Note: the PDK is modified. The flow below ran on IHP SG13G2 with a modified .lib file, in which the cells' delays, pin capacitances and power were randomly rescaled. The results are therefore not those of the original IHP SG13G2. The other PDK files (.lef, .gds, wire RC) are unchanged.

### config.mk
export PLATFORM = ihp-sg13g2
export DESIGN_NAME = mem_arbiter
export DESIGN_NICKNAME = d
export VERILOG_FILES = /design/src/rtl/mem_arbiter.sv
export SDC_FILE = /design/constraint.sdc
export NUM_CORES = 1
export LEC_CHECK = 0
export BUFFER_PORTS_ARGS = -buffer_cell sg13g2_buf_2
export CORE_MARGIN = 20
export CORE_UTILIZATION = 30
export CTS_CLUSTER_SIZE = 7
export DETAILED_ROUTE_END_ITERATION = 6
export LIB_FILES = /design/modified/sg13g2_stdcell_typ_1p20V_25C.lib
export PLACE_DENSITY = 0.68
export SLEW_MARGIN = 20
export SYNTH_ARGS = -nofsm -noshare
export SYNTH_HDL_FRONTEND = slang
export SYNTH_SLANG_ARGS = --single-unit
### constraint.sdc
create_clock -name iCLK -period 2.37 [get_ports iCLK]
set_input_delay 0.237 -clock iCLK [delete_from_list [all_inputs] [get_ports iCLK]]
set_output_delay 0.237 -clock iCLK [all_outputs]
set_load 0.02 [all_outputs]
### src/rtl/mem_arbiter.sv
// Two-port (instruction fetch / data) arbiter onto a single Avalon-MM master,
// with round-robin tie breaking and a read-response watchdog.
module mem_arbiter #(
  parameter int RAM_ADDR_W = 26,
  parameter int RAM_DATA_W = 128,
  parameter int ADDR_W     = 32,
  parameter int DATA_W     = 32,
  parameter int TIMEOUT    = 1024
) (
  input  logic                  iCLK,
  input  logic                  iRST_n,
  input  logic                  i_req,
  input  logic [ADDR_W-1:0]     i_addr,
  output logic [DATA_W-1:0]     i_rdata,
  output logic                  i_ready,
  input  logic                  d_read,
  input  logic                  d_write,
  input  logic [ADDR_W-1:0]     d_addr,
  input  logic [DATA_W-1:0]     d_wdata,
  output logic [DATA_W-1:0]     d_rdata,
  output logic                  d_ready,
  input  logic                  avl_wait,
  input  logic                  avl_readdatavalid,
  input  logic [RAM_DATA_W-1:0] avl_readdata,
  output logic                  avl_read,
  output logic                  avl_write,
  output logic [RAM_ADDR_W-1:0] avl_address,
  output logic [RAM_DATA_W-1:0] avl_writedata,
  output logic                  bus_err
);

  localparam int CNT_W = $clog2(TIMEOUT) + 1;

  typedef enum logic [1:0] {IDLE, RD_CMD, RD_WAIT, WR_CMD} state_t;

  state_t           state, state_nxt;
  logic             last_grant;   // 1 = data port won the last grant
  logic             gnt_d;        // port owning the transaction in flight
  logic [CNT_W-1:0] cnt;

  logic i_elig, d_elig;
  logic do_grant, sel_d, sel_wr;
  logic rd_accept, wr_done, rd_done, rd_tmo;

  logic unused_ok;
  assign unused_ok = ^{i_addr, d_addr, avl_readdata};

  assign avl_read  = (state == RD_CMD);
  assign avl_write = (state == WR_CMD);

  function automatic logic [DATA_W-1:0] tmo_word();
    return DATA_W'(32'hDEADBEEF);
  endfunction

  always_ff @(posedge iCLK or negedge iRST_n) begin
    if (!iRST_n) state <= IDLE;
    else         state <= state_nxt;
  end

  always_comb begin
    state_nxt = state;
    do_grant  = 1'b0;
    sel_d     = 1'b0;
    sel_wr    = 1'b0;
    rd_accept = 1'b0;
    wr_done   = 1'b0;
    rd_done   = 1'b0;
    rd_tmo    = 1'b0;
    // A port whose ready is high this cycle has just been served; skip it.
    i_elig    = i_req & ~i_ready;
    d_elig    = (d_read | d_write) & ~d_ready;
    case (state)
      IDLE: begin
        if (i_elig || d_elig) begin
          do_grant  = 1'b1;
          sel_d     = d_elig & (~i_elig | ~last_grant);
          sel_wr    = sel_d & d_write;
          state_nxt = sel_wr ? WR_CMD : RD_CMD;
        end
      end
      RD_CMD: begin
        if (!avl_wait) begin
          rd_accept = 1'b1;
          state_nxt = RD_WAIT;
        end
      end
      WR_CMD: begin
        if (!avl_wait) begin
          wr_done   = 1'b1;
          state_nxt = IDLE;
        end
      end
      RD_WAIT: begin
        if (avl_readdatavalid) begin
          rd_done   = 1'b1;
          state_nxt = IDLE;
        end else if (cnt == CNT_W'(TIMEOUT - 1)) begin
          rd_tmo    = 1'b1;
          state_nxt = IDLE;
        end
      end
      default: state_nxt = IDLE;
    endcase
  end

  always_ff @(posedge iCLK or negedge iRST_n) begin
    if (!iRST_n) begin
      last_grant    <= 1'b0;
      gnt_d         <= 1'b0;
      cnt           <= '0;
      avl_address   <= '0;
      avl_writedata <= '0;
      i_rdata       <= '0;
      d_rdata       <= '0;
      i_ready       <= 1'b0;
      d_ready       <= 1'b0;
      bus_err       <= 1'b0;
    end else begin
      i_ready <= 1'b0;
      d_ready <= 1'b0;
      bus_err <= 1'b0;
      if (do_grant) begin
        gnt_d       <= sel_d;
        last_grant  <= sel_d;
        avl_address <= sel_d ? d_addr[RAM_ADDR_W-1:0] : i_addr[RAM_ADDR_W-1:0];
        if (sel_wr) avl_writedata <= RAM_DATA_W'(d_wdata);
      end
      if (rd_accept)                   cnt <= '0;
      else if (state == RD_WAIT)       cnt <= cnt + 1'b1;
      if (wr_done) d_ready <= 1'b1;
      if (rd_done || rd_tmo) begin
        if (gnt_d) begin
          d_rdata <= rd_tmo ? tmo_word() : avl_readdata[DATA_W-1:0];
          d_ready <= 1'b1;
        end else begin
          i_rdata <= rd_tmo ? tmo_word() : avl_readdata[DATA_W-1:0];
          i_ready <= 1'b1;
        end
        bus_err <= rd_tmo;
      end
    end
  end

endmodule

### ihp-sg13g2_excerpts/config.mk
# Excerpt of ihp-sg13g2/config.mk
# The design's config.mk overrides what is set with ?=.
export DONT_USE_CELLS += \
sg13g2_lgcp_1 \
sg13g2_sighold \
sg13g2_slgcp_1 \
sg13g2_dfrbp_2
export CORE_MARGIN ?= 17.5
export PLACE_DENSITY ?= 0.65
export MIN_ROUTING_LAYER    ?= Metal2
export MAX_ROUTING_LAYER    ?= Metal5
### ihp-sg13g2_excerpts/tech.lef
# Excerpt of ihp-sg13g2/lef/sg13g2_tech.lef
LAYER Metal2
  TYPE ROUTING ;
  DIRECTION VERTICAL ;
  PITCH 0.48 ;
  WIDTH 0.20 ;
END Metal2
LAYER Metal3
  TYPE ROUTING ;
  DIRECTION HORIZONTAL ;
  PITCH 0.42 ;
  WIDTH 0.20 ;
END Metal3
LAYER Metal4
  TYPE ROUTING ;
  DIRECTION VERTICAL ;
  PITCH 0.48 ;
  WIDTH 0.20 ;
END Metal4
LAYER Metal5
  TYPE ROUTING ;
  DIRECTION HORIZONTAL ;
  PITCH 0.42 ;
  WIDTH 0.20 ;
END Metal5
# Excerpt of ihp-sg13g2/lef/sg13g2_stdcell.lef
SITE CoreSite
  CLASS CORE ;
  SIZE 0.48 BY 3.78 ;
END CoreSite
### ihp-sg13g2_excerpts/setRC.tcl
# Excerpt of ihp-sg13g2/setRC.tcl
# kohm/um and pF/um, for estimates until the routed wires are extracted.
set_layer_rc -layer Metal2 -resistance 2.53519E-03 -capacitance 1.69121E-04
set_layer_rc -layer Metal3 -resistance 1.54329E-03 -capacitance 1.82832E-04
set_layer_rc -layer Metal4 -resistance 6.31424E-04 -capacitance 1.66454E-04
set_layer_rc -layer Metal5 -resistance 6.84051E-04 -capacitance 8.57431E-05
set_wire_rc -signal -resistance 2.07259E-03 -capacitance 1.73072E-04
set_wire_rc -clock -resistance 2.48603E-03 -capacitance 1.44812E-04
### ihp-sg13g2_excerpts/modified/cells.lib
/* Modified .lib (not the original IHP SG13G2 values) */
/* Excerpt of the modified library that the flow read. It holds, for a selection of cell families,
   the type with the most instances after synthesis of run 1. It also covers part of the worst setup
   path after synthesis of run 1. Delay tables are given for some arcs of that path, cut to the rows
   and columns near its slews and loads. Where several tables fit an arc's edges, the slowest sets
   its delay; tables that set no delay on this path are left out. The other tables are samples, cut
   to their first index points. Everything else is left out. */
/* /design/modified/sg13g2_stdcell_typ_1p20V_25C.lib (modified) */
library (sg13g2_stdcell_typ_1p20V_25C) {
  delay_model : table_lookup;
  capacitive_load_unit (1,pf);
  leakage_power_unit : "1pW";
  time_unit : "1ns";
  voltage_unit : "1V";
  nom_voltage : 1.2;
  power_lut_template (POWER_7x7ds1) {
    variable_1 : input_transition_time;
    variable_2 : total_output_net_capacitance;
  }
  lu_table_template (TIMING_DELAY_7x7ds1) {
    variable_1 : input_net_transition;
    variable_2 : total_output_net_capacitance;
  }
  power_lut_template (passive_POWER_7x1ds1) {
    variable_1 : input_transition_time;
  }
  cell (sg13g2_a22oi_1) {
    area : 10.8486;
    cell_leakage_power : 122.201;
    pin (Y) {
      direction : "output";
      function : "!((A1*A2)+(B1*B2))";
      timing () {
        related_pin : "A2";
        timing_sense : negative_unate;
        timing_type : combinational;
        when : "(A1 * B1)";
        cell_rise (TIMING_DELAY_7x7ds1) {
          index_1 ("0.0186, 0.0966");
          index_2 ("0.001, 0.0234, 0.039");
          values ( \
            "0.0748975, 0.234447, 0.343603", \
            "0.111553, 0.27566, 0.385491" \
          );
        }
      }
    }
    pin (A1) {
      direction : "input";
      capacitance : 0.00344501;
    }
    pin (A2) {
      direction : "input";
      capacitance : 0.00343622;
    }
    pin (B1) {
      direction : "input";
      capacitance : 0.00337204;
    }
    pin (B2) {
      direction : "input";
      capacitance : 0.00334708;
    }
  }
  cell (sg13g2_and2_1) {
    area : 9.072;
    cell_leakage_power : 196.782;
    pin (X) {
      direction : "output";
      function : "(A*B)";
      timing () {
        related_pin : "A";
        timing_sense : positive_unate;
        timing_type : combinational;
        cell_rise (TIMING_DELAY_7x7ds1) {
          index_1 ("0.0186, 0.0966, 0.174");
          index_2 ("0.001, 0.0234, 0.039");
          values ( \
            "0.078231, 0.159397, 0.210966", \
            "0.116215, 0.198529, 0.250009", \
            "0.141141, 0.22443, 0.276177" \
          );
        }
      }
    }
    pin (A) {
      direction : "input";
      capacitance : 0.00305107;
    }
    pin (B) {
      direction : "input";
      capacitance : 0.00304334;
    }
  }
  cell (sg13g2_buf_1) {
    area : 7.2576;
    cell_leakage_power : 92.6663;
    pin (X) {
      direction : "output";
      function : "A";
      internal_power () {
        related_pin : "A";
        rise_power (POWER_7x7ds1) {
          index_1 ("0.0186, 0.0966, 0.174");
          index_2 ("0.001, 0.0234");
          values ( \
            "0.00845734, 0.00906414", \
            "0.00805571, 0.00855308", \
            "0.00811194, 0.0084768" \
          );
        }
      }
    }
    pin (A) {
      direction : "input";
      capacitance : 0.00219549;
    }
  }
  cell (sg13g2_buf_8) {
    area : 23.5872;
    pin (X) {
      direction : "output";
      function : "A";
      timing () {
        related_pin : "A";
        timing_sense : positive_unate;
        timing_type : combinational;
        cell_rise (TIMING_DELAY_7x7ds1) {
          index_1 ("0.0186, 0.0966");
          index_2 ("0.001, 0.1872, 0.312");
          values ( \
            "0.0826882, 0.190492, 0.255415", \
            "0.138644, 0.248189, 0.312891" \
          );
        }
      }
    }
    pin (A) {
      direction : "input";
      capacitance : 0.00830881;
    }
  }
  cell (sg13g2_dfrbpq_1) {
    area : 48.9888;
    cell_leakage_power : 627.935;
    pin (Q) {
      direction : "output";
      function : "IQ";
      timing () {
        related_pin : "CLK";
        timing_sense : non_unate;
        timing_type : rising_edge;
        cell_rise (TIMING_DELAY_7x7ds1) {
          index_1 ("0.0186, 0.0966, 0.174");
          index_2 ("0.001, 0.0234");
          values ( \
            "0.201642, 0.285807", \
            "0.250109, 0.335016", \
            "0.283222, 0.367973" \
          );
        }
      }
    }
    pin (CLK) {
      direction : "input";
      capacitance : 0.00285277;
      internal_power () {
        rise_power (passive_POWER_7x1ds1) {
          index_1 ("0.0186, 0.0966, 0.174");
          values ( \
            "0.0123724, 0.0119398, 0.0119693" \
          );
        }
      }
    }
    pin (D) {
      direction : "input";
      capacitance : 0.00146221;
    }
    pin (RESET_B) {
      direction : "input";
      capacitance : 0.00523926;
    }
    ff (IQ,IQN) {
      clear : "RESET_B'";
      clocked_on : "CLK";
      next_state : "D";
    }
  }
  cell (sg13g2_inv_1) {
    area : 5.4432;
    cell_leakage_power : 49.7725;
    pin (Y) {
      direction : "output";
      function : "!(A)";
      timing () {
        related_pin : "A";
        timing_sense : negative_unate;
        timing_type : combinational;
        cell_rise (TIMING_DELAY_7x7ds1) {
          index_1 ("0.0186, 0.0966");
          index_2 ("0.001, 0.0234");
          values ( \
            "0.0203591, 0.0840479", \
            "0.0394351, 0.126105" \
          );
        }
      }
    }
    pin (A) {
      direction : "input";
      capacitance : 0.00286745;
    }
  }
  cell (sg13g2_mux2_1) {
    area : 18.144;
    cell_leakage_power : 209.388;
    pin (X) {
      direction : "output";
      function : "(!S*A0)+(S*A1)";
      timing () {
        related_pin : "A0";
        timing_sense : positive_unate;
        timing_type : combinational;
        cell_rise (TIMING_DELAY_7x7ds1) {
          index_1 ("0.0186, 0.0966");
          index_2 ("0.001, 0.0234");
          values ( \
            "0.0785401, 0.148746", \
            "0.113845, 0.184382" \
          );
        }
      }
      internal_power () {
        related_pin : "S";
        rise_power (POWER_7x7ds1) {
          index_1 ("0.0186, 0.0966, 0.174");
          index_2 ("0.001, 0.0234");
          values ( \
            "0.0110737, 0.011538", \
            "0.0109622, 0.011403", \
            "0.0109242, 0.0112786" \
          );
        }
      }
    }
    pin (A0) {
      direction : "input";
      capacitance : 0.00389277;
    }
    pin (A1) {
      direction : "input";
      capacitance : 0.00403845;
    }
    pin (S) {
      direction : "input";
      capacitance : 0.00707043;
    }
  }
  cell (sg13g2_nand3_1) {
    area : 9.072;
    cell_leakage_power : 81.0819;
    pin (Y) {
      direction : "output";
      function : "!(A*B*C)";
    }
    pin (A) {
      direction : "input";
      capacitance : 0.00287977;
    }
    pin (B) {
      direction : "input";
      capacitance : 0.00300949;
    }
    pin (C) {
      direction : "input";
      capacitance : 0.00297917;
    }
  }
  cell (sg13g2_nand4_1) {
    area : 10.8864;
    pin (Y) {
      direction : "output";
      function : "!(A*B*C*D)";
      timing () {
        related_pin : "B";
        timing_sense : negative_unate;
        timing_type : combinational;
        cell_fall (TIMING_DELAY_7x7ds1) {
          index_1 ("0.0186, 0.0966");
          index_2 ("0.001, 0.0234");
          values ( \
            "0.101849, 0.356353", \
            "0.138859, 0.402152" \
          );
        }
      }
    }
    pin (A) {
      direction : "input";
      capacitance : 0.00287103;
    }
    pin (B) {
      direction : "input";
      capacitance : 0.00301034;
    }
    pin (C) {
      direction : "input";
      capacitance : 0.00302907;
    }
    pin (D) {
      direction : "input";
      capacitance : 0.00299934;
    }
  }
  cell (sg13g2_nor2_1) {
    area : 7.2576;
    cell_leakage_power : 74.6312;
    pin (Y) {
      direction : "output";
      function : "!(A+B)";
    }
    pin (A) {
      direction : "input";
      capacitance : 0.00319271;
    }
    pin (B) {
      direction : "input";
      capacitance : 0.00306501;
    }
  }
  cell (sg13g2_nor4_2) {
    area : 21.7728;
    pin (Y) {
      direction : "output";
      function : "!(A+B+C+D)";
      timing () {
        related_pin : "C";
        timing_sense : negative_unate;
        timing_type : combinational;
        cell_rise (TIMING_DELAY_7x7ds1) {
          index_1 ("0.174, 0.3294");
          index_2 ("0.001, 0.0468");
          values ( \
            "0.21235, 0.675406", \
            "0.249329, 0.755132" \
          );
        }
      }
    }
    pin (A) {
      direction : "input";
      capacitance : 0.00604682;
    }
    pin (B) {
      direction : "input";
      capacitance : 0.00600302;
    }
    pin (C) {
      direction : "input";
      capacitance : 0.00595566;
    }
    pin (D) {
      direction : "input";
      capacitance : 0.00581067;
    }
  }
  cell (sg13g2_o21ai_1) {
    area : 9.072;
    cell_leakage_power : 177.296;
    pin (Y) {
      direction : "output";
      function : "!((A1+A2)*B1)";
      timing () {
        related_pin : "A2";
        timing_sense : negative_unate;
        timing_type : combinational;
        cell_fall (TIMING_DELAY_7x7ds1) {
          index_1 ("0.174, 0.3294");
          index_2 ("0.001, 0.0234, 0.039");
          values ( \
            "0.0745186, 0.195675, 0.263093", \
            "0.0893988, 0.241767, 0.317301" \
          );
        }
      }
    }
    pin (A1) {
      direction : "input";
      capacitance : 0.003911;
    }
    pin (A2) {
      direction : "input";
      capacitance : 0.0038751;
    }
    pin (B1) {
      direction : "input";
      capacitance : 0.00372317;
    }
  }
  cell (sg13g2_or4_1) {
    area : 14.5152;
    cell_leakage_power : 120.386;
    pin (X) {
      direction : "output";
      function : "(A+B+C+D)";
      timing () {
        related_pin : "A";
        timing_sense : positive_unate;
        timing_type : combinational;
        cell_rise (TIMING_DELAY_7x7ds1) {
          index_1 ("0.0186, 0.0966, 0.174");
          index_2 ("0.001, 0.0234, 0.039");
          values ( \
            "0.0641725, 0.130331, 0.172307", \
            "0.105098, 0.171112, 0.213102", \
            "0.133379, 0.200566, 0.242403" \
          );
        }
      }
    }
    pin (A) {
      direction : "input";
      capacitance : 0.00284664;
    }
    pin (B) {
      direction : "input";
      capacitance : 0.00274687;
    }
    pin (C) {
      direction : "input";
      capacitance : 0.00271083;
    }
    pin (D) {
      direction : "input";
      capacitance : 0.00262052;
    }
  }
  cell (sg13g2_tielo) {
    area : 7.2576;
    cell_leakage_power : 67.1037;
    pin (L_LO) {
      direction : "output";
      function : "0";
    }
  }
  cell (sg13g2_xnor2_1) {
    area : 14.5152;
    cell_leakage_power : 220.087;
    pin (Y) {
      direction : "output";
      function : "!(A^B)";
      timing () {
        related_pin : "A";
        timing_sense : non_unate;
        timing_type : combinational;
        cell_rise (TIMING_DELAY_7x7ds1) {
          index_1 ("0.0186, 0.0966, 0.174");
          index_2 ("0.001, 0.0234, 0.039");
          values ( \
            "0.0511323, 0.17523, 0.259766", \
            "0.0770215, 0.205468, 0.290346", \
            "0.0931044, 0.231585, 0.317196" \
          );
        }
      }
    }
    pin (A) {
      direction : "input";
      capacitance : 0.00607153;
    }
    pin (B) {
      direction : "input";
      capacitance : 0.00549537;
    }
  }
}
# results with the modified .lib
### Yosys cells after proc, flatten, opt, wreduce, memory -nomap -nowiden

Cells that the tools add are included.

| storage, ports and cells | value |
|---|---|
| logic and storage cells | 68 |
| register bits | 139 |
| output and inout bits | 223 |
| input port bits | 231 |

| operators by class | value |
|---|---|
| add/sub/neg operators | 1 |
| reductions and logical operators | 8 |
| bitwise gates (word level) | 10 |
| equal/unequal tests | 8 |
| mux-type cells | 31 |

Operators with widths:

| kind | number |
|---|---|
| 32-bit 2-to-1 mux | 1 |
| 26-bit 2-to-1 mux | 1 |
| 11-bit 2-to-1 mux | 2 |
| 1-bit 2-to-1 mux | 20 |
| 2-bit 2-to-1 mux | 6 |
| 11-bit by 1-bit adder with 11-bit output (second input constant) | 1 |
| 11-bit by 10-bit equality test with 1-bit output (second input constant) | 1 |
| 2-bit case mux with 4 select lines | 1 |
| 2-bit != test (second input constant) | 3 |
| 2-bit AND reduction | 3 |
| 1-bit bitwise AND | 4 |
| 2-bit equality test (second input constant) | 2 |
| 1-bit NOT | 4 |
| 4-bit AND reduction | 1 |
| 3-bit != test (second input constant) | 1 |
| 2-bit by 1-bit equality test with 1-bit output (second input constant) | 1 |
| 2-bit zero test | 1 |
| 1-bit logical OR | 2 |
| 1-bit OR | 2 |
| 2-bit nonzero test | 1 |

### Longest topological paths before layout

Gate-level depths: netlist of run 1.

| logic depth | value |
|---|---|
| depth after elaboration | 9 |
| mapped depth | 9 |

### Least setup slack after synthesis of run 1

OpenSTA, ideal clock, no wires.

| timing | value |
|---|---|
| kind | register to register |
| start point | register cnt[5] |
| end point | register i_rdata[10] |
| period minus slack after synthesis | 1,650 ps |
| library setup time | 176 ps |
| slack | 720 ps |
| stages on the path, launching flop included | 8 |
| arrival | 1,474 ps |
| buffers on the path | 3 |
| data required time | 2,194 ps |
| cell sequence | dfrbpq_1 -> buf_8 -> nand4_1 -> nor4_2 -> o21ai_1 -> buf_8 -> buf_16 -> a22oi_1 |

| on the way | value |
|---|---|
| word-level cells in the longest chain between the ends | 6 |

RTL lines:

| item | line | RTL |
|---|---|---|
| start: declaration | 39 | `logic [CNT_W-1:0] cnt;` |
| start signal: assignment | 129 | `else if (state == RD_WAIT) cnt <= cnt + 1'b1;` |
| 11-bit by 10-bit equality test with 1-bit output (*) | 97 | `end else if (cnt == CNT_W'(TIMEOUT - 1)) begin` |
| 1-bit 2-to-1 mux (*) | 97 |  |
| 1-bit 2-to-1 mux (*) | 94 | `if (avl_readdatavalid) begin` |
| 1-bit 2-to-1 mux (*) | 72 | `case (state)` |
| 1-bit logical OR | 131 | `if (rd_done \|\| rd_tmo) begin` |
| 2-bit AND reduction (no line) | -- |  |
| end signal: assignment | 136 | `i_rdata <= rd_tmo ? tmo_word() : avl_readdata[DATA_W-1:0];` |
| end: declaration | 14 | `output logic [DATA_W-1:0] i_rdata,` |

Mark *: on every way between the ends. The rest lies on a longest branch, timed or not.
A chain may end at the register's enable or synchronous reset.

### Worst setup path after layout of run 1

| timing | value |
|---|---|
| start point | register i_ready |
| end point | register avl_address[3] |

| on the way | value |
|---|---|
| word-level cells in the longest chain between the ends | 8 |

RTL lines:

| item | line | RTL |
|---|---|---|
| start: declaration | 15 | `output logic i_ready,` |
| start signal: assignment | 115 | `i_ready <= 1'b0;` |
| start signal: assignment | 119 | `i_ready <= 1'b0;` |
| start signal: assignment | 137 | `i_ready <= 1'b1;` |
| 1-bit NOT (*) | 70 | `i_elig = i_req & ~i_ready;` |
| 1-bit bitwise AND (*) | 70 |  |
| 1-bit NOT | 76 | `sel_d = d_elig & (~i_elig \| ~last_grant);` |
| 1-bit OR | 76 |  |
| 1-bit bitwise AND | 76 |  |
| 1-bit 2-to-1 mux | 74 | `if (i_elig \|\| d_elig) begin` |
| 1-bit 2-to-1 mux | 72 |  |
| 26-bit 2-to-1 mux | 125 | `avl_address <= sel_d ? d_addr[RAM_ADDR_W-1:0] : i_addr[RAM_ADDR_W-1:0];` |
| end signal: assignment | 125 |  |
| end: declaration | 27 | `output logic [RAM_ADDR_W-1:0] avl_address,` |

Marks and branches as above.

### Cells and area after synthesis of run 1, for the excerpt's cell types

Cells by type:

| cell | number | area (um2) |
|---|---|---|
| dfrbpq_1 | 139 | 6,809.4 |
| buf_1 | 110 | 798.3 |
| mux2_1 | 84 | 1,524.1 |
| inv_1 | 72 | 391.9 |
| a22oi_1 | 49 | 531.6 |
| nor2_1 | 30 | 217.7 |
| o21ai_1 | 24 | 217.7 |
| nand3_1 | 21 | 190.5 |
| buf_8 | 5 | 117.9 |
| and2_1 | 5 | 45.4 |
| nand4_1 | 3 | 32.7 |
| nor4_2 | 1 | 21.8 |
| or4_1 | 1 | 14.5 |
| xnor2_1 | 1 | 14.5 |
| tielo | 1 | 7.3 |
| types not in the excerpt (17) | 66 | 758.4 |
| total | 612 | 11,693.8 |

### Cell delays on the worst setup path before layout of run 1

OpenSTA, ideal clock, no wires.

| start of the path | value |
|---|---|
| kind | register to register |
| launch clock arrival | 0.0000 ns |

Arc by arc:

| cell | pins | edges | input slew (ns) | load (pF) | arc delay (ns) | arrival at the output (ns) |
|---|---|---|---|---|---|---|
| dfrbpq_1 | CLK -> Q | rise -> rise | 0.0000 | 0.0084 | 0.2180 | 0.2180 |
| buf_8 | A -> X | rise -> rise | 0.0590 | 0.0189 | 0.1221 | 0.3401 |
| nand4_1 | B -> Y | rise -> fall | 0.0368 | 0.0175 | 0.2992 | 0.6393 |
| nor4_2 | C -> Y | fall -> rise | 0.3198 | 0.0082 | 0.3260 | 0.9652 |
| o21ai_1 | A2 -> Y | rise -> fall | 0.2637 | 0.0082 | 0.1277 | 1.0929 |
| buf_8 | A -> X | fall -> fall | 0.0862 | 0.0516 | 0.1678 | 1.2607 |
| buf_16 | A -> X | fall -> fall | 0.0542 | 0.0338 | 0.1272 | 1.3878 |
| a22oi_1 | A2 -> Y | fall -> rise | 0.0348 | 0.0014 | 0.0857 | 1.4735 |

| at the end point | value |
|---|---|
| arrival | 1.4735 ns |
| data required time | 2.1935 ns |
| slack | 0.7200 ns |

# results with the modified .lib
==> results of run 1 <==
==> sequential cells by signal, indices dropped and copies added (netlist names) <==
register and flops:
gnt_d 1, state 2, i_rdata 32, d_rdata 32, d_ready 1, avl_writedata 32, avl_address 26, bus_err 1
i_ready 1, cnt 11
==> kinds of logic (layout without fill, tap and decap cells) <==
kind of cell	after synthesis	in the layout	share of synthesized area
AO/OA/AOI/OAI	91	91	0.0824
XOR/XNOR	1	1	0.00124
buffers and inverters	207	562	0.136
flip-flops	139	139	0.582
multiplexers	84	84	0.130
other	1	96	0.000621
AND/OR/NAND/NOR	89	89	0.0673
==> power breakdown <==
part | switching (W) | internal [W] | total, W
clock network | 0.000869 | 0.00300 | 0.00387
logic | 0.00186 | 0.00206 | 0.00391
registers | 0.000366 | 0.00510 | 0.00546
==> cell type report <==
| type | count | area [um2] | share of cell area |
|---|---|---|---|
| clock buffers | 49 | 1500 | 0.0863 |
| clock inverters | 11 | 59.9 | 0.00343 |
| inverters | 73 | 399 | 0.0229 |
| multi-input cells | 265 | 3290 | 0.189 |
| flip-flops and latches | 139 | 6810 | 0.391 |
| tie cells | 96 | 697 | 0.0400 |
| repair buffers | 429 | 4680 | 0.268 |
==> final timing paths <==
kind / endpoint / slack, ns / depth (start not counted)
setup reg to reg: avl_address[3] / 0.19 / 5
setup / recovery: avl_address[3] / 0.19 / 5
hold reg to reg: d_rdata[4] / 0.36 / 2
min in group asynchronous: avl_address[12] / 0.05 / 1
max in group asynchronous: avl_writedata[10] / 1.46 / 3
hold / removal: d_rdata[3] / 0.03 / 3
==> through the flow <==
stage / cell area, um2 / instances / setup slack [ns] / power [W] / hold WS [ns]
4_1_cts: 17400 / 1062 / 0.106 / 0.0132 / 0.000407
3_5_place_dp: 14100 / 892 / 0.186 / 0.00918 / 0.354
6_report: 17400 / 1062 / 0.194 / 0.0132 / 0.0318
3_3_place_gp: 14100 / 892 / 0.213 / 0.00914 / 0.353
2_1_floorplan: 12400 / 707 / 0.720 / 0.00761 / 0.362
5_1_grt: 17400 / 1062 / 0.0654 / 0.0137 / 0.00433
==> repair_timing <==
item / CTS / global route
endpoints found under the hold margin: 118 / 0
setup buffers: 0 / 0
endpoints found under the setup margin: 0 / 1
gates resized for setup: 0 / 1
hold buffers: 110 / 0
==> routing by layer <==
layer   share of wire  GRT usage  up-vias
Metal5       0.000029          0        -
Metal4          0.037    0.00669        2
Metal3           0.44      0.122      180
Metal2           0.53      0.197     2738
Metal1              -          -     2877
==> synthesized netlist by cell type <==
cell type,count
sg13g2_or4_1,1
sg13g2_nand3b_1,1
sg13g2_and2_1,5
sg13g2_buf_1,110
sg13g2_nor2b_1,1
sg13g2_nand2b_1,2
sg13g2_or2_1,1
sg13g2_nor4_2,1
sg13g2_nand4_1,3
sg13g2_a221oi_1,7
sg13g2_nor4_1,2
sg13g2_nor2_1,30
sg13g2_dfrbpq_1,139
sg13g2_mux2_1,84
sg13g2_a21oi_1,8
sg13g2_a21oi_2,1
sg13g2_nor3_1,3
sg13g2_a21o_1,2
sg13g2_nor2_2,2
sg13g2_tielo,1
sg13g2_inv_1,72
sg13g2_inv_2,1
sg13g2_buf_4,5
sg13g2_buf_8,5
sg13g2_xnor2_1,1
sg13g2_and4_1,4
sg13g2_a22oi_1,49
sg13g2_buf_16,2
sg13g2_nand3_1,21
sg13g2_nand2_1,12
sg13g2_buf_2,12
sg13g2_o21ai_1,24
==> critical path: stages (launching register included) <==
cell	delay (ns)
sg13g2_dfrbpq_1	0.29
sg13g2_nand3b_1	0.17
sg13g2_nand3_1	0.83
sg13g2_buf_4	0.41
sg13g2_mux2_1	0.19
sg13g2_mux2_1	0.13
==> results by group, run 1 <==
Die
  • Top-level I/O count: roughly 450
  • Die boundary width: about 240 um
  • Core Footprint: about 38,000 um2
  • Cell Rows: between 50 and 60
  • Die ar.: around 56,000 um2
  • Die Span Y: 237 um
  • Initial core utilization: 0.308
  • Tap cell count: 0

Finish
  • Layout cell share with drive strength beyond 1: 0.299
  • Signed area change from the synthesized netlist to the final layout: 49.1%
  • Net total in the final layout: 1,284
  • Layout Utilization: 0.458
  • Filler Cell Count: 2,128
  • Most frequent cells in the layout: sg13g2_buf_2, sg13g2_dfrbpq_1, sg13g2_dlygate4sd3_1
  • Antenna cells: 0
  • Most frequent standard cell in the layout excluding fill and tap cells: sg13g2_buf_2

Route
  • Routed Metal3 length: between 15 and 20 mm
  • Antenna Violating Nets Remaining: 0
  • Wire per inst: about 33 um
  • Total via count after detailed routing: about 5,800
  • Via count normalized by instance count: between 5 and 6
  • Detailed-routed wire length on Metal4: about 1.3 mm
  • First-iteration detailed-routing DRC count: between 400 and 500
  • Number of detailed-routing iterations run before antenna repair: 4
  • Metal2 Wirelength: approximately 18 mm
  • Number of design rule violations left after detail routing: 0
  • Routed Wire Length: ~35 mm

STA
  • Final clock skew: about 0.0094 ns
  • Tightest Pin Transition: 0.990 ns
  • Number of max-fanout violations in the final report: 1
  • Share of the clock period used by the worst path: 0.918
  • Shortest clock period the worst path allows after layout: ~2.2 ns
  • Headroom to the max-slew limit: 0.605
  • Max Freq: between 0.4 and 0.5 GHz
  • Setup Total Neg Slack: 0 ns
  • Final Slew Violations: 0
  • # setup viols final: 0
  • Unrepaired setup endpoints after global routing: false
  • Endpoints failing hold: 0

CTS
  • Clock latency of the later-clocked register in the worst-skew pair: 0.57 ns
  • H-tree levels: 5
  • CTS buffer count: just under 50
  • Clock slew at the register clock pins of the worst setup and hold paths: 0.04 ns
  • Clock tree from TritonCTS: built
  • Clock root buffer: sg13g2_buf_8
  • Clock Tree Buf Depth: 3
  • Clock Sink Count: 139

Power and ir drop
  • Power Dens Cells: 760 nW/um2
  • Maximum resistive drop on vdd: between 9 and 10 mV
  • Leak Pwr: ~1600 nW

Global routing
  • Wire length of the first global-routing pass: 49.6 mm
  • Number of global-route vias before repair: slightly above 6,000
  • Global Route Usage Sum: 0.0794
  • Total overflow reported by the global router: 0
  • Initial antenna violation count: 0
  • Largest net degree at the start of global routing: 17

Yosys
  • Sequential share of the synthesized area: 0.582
  • Leading cell types by total area after synthesis: sg13g2_dfrbpq_1, sg13g2_mux2_1, sg13g2_buf_1, sg13g2_a22oi_1, sg13g2_inv_1
  • Count of cell types in the netlist: 32
  • Area of the mapped netlist: roughly 12,000 um2
  • Top-area cell type share of the netlist area: 0.582
  • Number of instances in the synthesized netlist: between 600 and 700
  • Synthesized flop and latch total: 139
  • Mean Syn Cell Area: approximately 19 um2
  • Cell taking the most area after synthesis: sg13g2_dfrbpq_1
  • Yosys warns: 1

Worst setup path
  • Critical path startpoint: i_ready
  • Worst R2R Start: i_ready
  • Worst setup path category: reg -> reg
  • Worst EP arrival: between 2 and 3 ns
  • Sort of element at the end of the critical path: flip-flop
  • Kind of start point of the critical path: flip-flop
  • Peak fanout along the critical path: 8
  • Data required time at the worst endpoint: approximately 2.8 ns

Run status
  • Violated checks: max-fanout violations
  • Run status: complete, but fails checks

Min path
  • Worst hold path startpoint: avl_readdata[3]
  • Hold/Removal Path Class: in -> reg

Place
  • Port Buffer Count: 249
  • Routability-driven placement congestion ratio: around 0.6
  • Half-perimeter wire length of the detailed placement result: between 20 and 25 mm

Flow run
  • Number of maximum-capacitance violations: 0
Note: power is estimated with default switching activity, not from simulation.
==> inputs of run 2 (changes only) <==
--- a/config.mk
+++ b/config.mk
@@ -6,6 +6,7 @@
 export NUM_CORES = 1
 export LEC_CHECK = 0
 export BUFFER_PORTS_ARGS = -buffer_cell sg13g2_buf_2
+export CORE_ASPECT_RATIO = 1.1
 export CORE_MARGIN = 20
 export CORE_UTILIZATION = 30
 export CTS_CLUSTER_SIZE = 7
# results with the modified .lib
==> results by group, run 2 (synthesis gave the netlist of run 1 again) <==
Route
  • Number of design rule violations left after detail routing: 0
  • Detailed-routed wire length on Metal4: approximately 1.1 mm
  • First-iteration detailed-routing DRC count: approximately 440
  • Antenna Violating Nets Remaining: 0
  • Routed Metal3 length: 15.6 mm
  • Wire per inst: ~33 um
  • Routed Wire Length: around 35 mm
  • Via count normalized by instance count: 5.50
  • Metal2 Wirelength: 18.7 mm
  • Total via count after detailed routing: a little under 6,000
  • Number of detailed-routing iterations run before antenna repair: 4

Worst setup path
  • Cell-by-cell trace of the critical path: nand3b_1 -> nand3_1 -> buf_4 -> buf_1 -> mux2_1 -> dlygate4sd3_1 -> mux2_1
  • Number of buffers and inverters on the critical path: 3
  • Flop2flop setup slack: 0.21 ns
  • Top Family by Delay on Critical Path: buffers and inverters
  • Highest cell delay on the worst timing path: slightly below 0.6 ns
  • Top cell by count, worst path: sg13g2_mux2_1
  • Worst EP arrival: roughly 2.6 ns
  • Data required time at the worst endpoint: roughly 2.8 ns
  • Slowest-stage cell, CP: sg13g2_dlygate4sd3_1
  • Peak fanout along the critical path: 5
  • Sort of element at the end of the critical path: flip-flop
  • Worst setup path category: reg -> reg
  • Kind of start point of the critical path: flip-flop

Power and ir drop
  • Maximum resistive drop on vdd: 10.3 mV
  • Leak Pwr: approximately 1700 nW
  • Power Dens Cells: between 700 and 800 nW/um2

Flow run
  • Number of maximum-capacitance violations: 0

STA
  • Share of the clock period used by the worst path: 0.910
  • Number of max-fanout violations in the final report: 1
  • Shortest clock period the worst path allows after layout: approximately 2.2 ns
  • Unrepaired setup endpoints after global routing: false
  • Final Slew Violations: 0
  • # setup viols final: 0
  • Endpoints failing hold: 0
  • Headroom to the max-slew limit: 0.810
  • Max Freq: approximately 0.46 GHz
  • Tightest Pin Transition: 0.477 ns
  • Setup Total Neg Slack: 0 ns
  • Final clock skew: about 0.009 ns

Run status
  • Run status: complete, but fails checks
  • Violated checks: max-fanout violations

Place
  • Routability-driven placement congestion ratio: around 0.6
  • Half-perimeter wire length of the detailed placement result: roughly 25 mm
  • Port Buffer Count: around 250
  • Number of cells after detailed placement: 899

Global routing
  • Largest net degree at the start of global routing: 17
  • Global Route Usage Sum: 0.0777
  • Initial antenna violation count: 0
  • Wire length of the first global-routing pass: between 40 and 50 mm
  • Number of global-route vias before repair: roughly 6,100
  • Total overflow reported by the global router: 0

CTS
  • Clock Sink Count: between 100 and 150
  • Clock root buffer: sg13g2_buf_8
  • Clock Tree Buf Depth: 3
  • CTS buffer count: 49
  • Clock slew at the register clock pins of the worst setup and hold paths: about 0.040 ns
  • H-tree levels: 5
  • Clock latency of the later-clocked register in the worst-skew pair: around 0.57 ns
  • Clock tree from TritonCTS: built

Finish
  • Signed area change from the synthesized netlist to the final layout: 48.2%
  • Most frequent standard cell in the layout excluding fill and tap cells: sg13g2_buf_2
  • Filler Cell Count: about 2,100
  • Net total in the final layout: roughly 1,300
  • Most frequent cells in the layout: sg13g2_buf_2, sg13g2_dfrbpq_1, sg13g2_dlygate4sd3_1
  • Area of all sequential standard cells: slightly below 7000 um2
  • Post-route insts no fill: around 1,100
  • Antenna cells: 0
  • Registers with the most flip-flops: avl_writedata: 32 flops, d_rdata: 32 flops, i_rdata: 32 flops
  • Layout cell share with drive strength beyond 1: 0.298
  • Area taken by multi-input logic gates: 3290 um2

Die
  • Die Span Y: ~250 um
  • Top-level I/O count: 454
  • Core Footprint: ~38,000 um2
  • Die boundary width: 228 um
  • Tap cell count: 0
  • Cell Rows: 54
  • Die ar.: 56,400 um2
  • Initial core utilization: 0.305

Min path
  • Hold/Removal Path Class: in -> reg
run 2: final timing paths:
kind                       depth (start not counted)         from        endpoint
max reg2reg                                        7      i_ready  avl_address[4]
min                                                3    i_addr[7]  avl_address[7]
max                                                7      i_ready  avl_address[4]
max in group asynchronous                          4       iRST_n      d_rdata[9]
min reg2reg                                        2  d_rdata[29]     d_rdata[29]
min in group asynchronous                          2       iRST_n     d_rdata[28]
run 2: cell type report:
cell class              instances  share of cell area
tie cells                      96              0.0402
clock buffers                  49              0.0868
repair buffers                431               0.264
clock inverters                11             0.00346
flip-flops and latches        139               0.393
inverters                      73              0.0230
multi-input cells             265               0.190
run 2: power by group:
group	internal [W]	total [W]	switching (W)
sequential	0.00510	0.00547	0.000375
clock	0.00300	0.00385	0.000854
combinational	0.00202	0.00391	0.00189
total	0.0101	0.0132	0.00311
run 2: tightest hold or removal path, delay by kind of cell:
family	cells	cell delay, ns
buffers and inverters	1	0.08
multiplexers	2	0.20
run 2: per-stage QoR:
stage	setup WS (ns)	hold slack (ns)	util	area, um2	power, W
final	0.214	0.0304	0.452	17300	0.0132
after floorplan	0.720	0.362	-	12400	0.00761
after global placement	0.334	0.351	0.367	14100	0.00909
after global routing	0.0457	-0.00381	0.452	17300	0.0137
after detailed placement	0.306	0.356	0.367	14100	0.00913
after CTS	0.0810	0.000730	0.447	17100	0.0131
run 2: layer usage:
layer / part of all wire / global-route usage
Metal4: 0.030 / 0.00108
Metal3: 0.44 / 0.121
Metal5: 0 / 0
Metal2: 0.53 / 0.197
run 2: repair_timing:
action                                  in CTS  in global routing
endpoints found under the hold margin      103                  7
hold buffers                                92                 11
resized for setup                            0                  0
endpoints found under the setup margin       0                  2
setup buffers                                0                  2
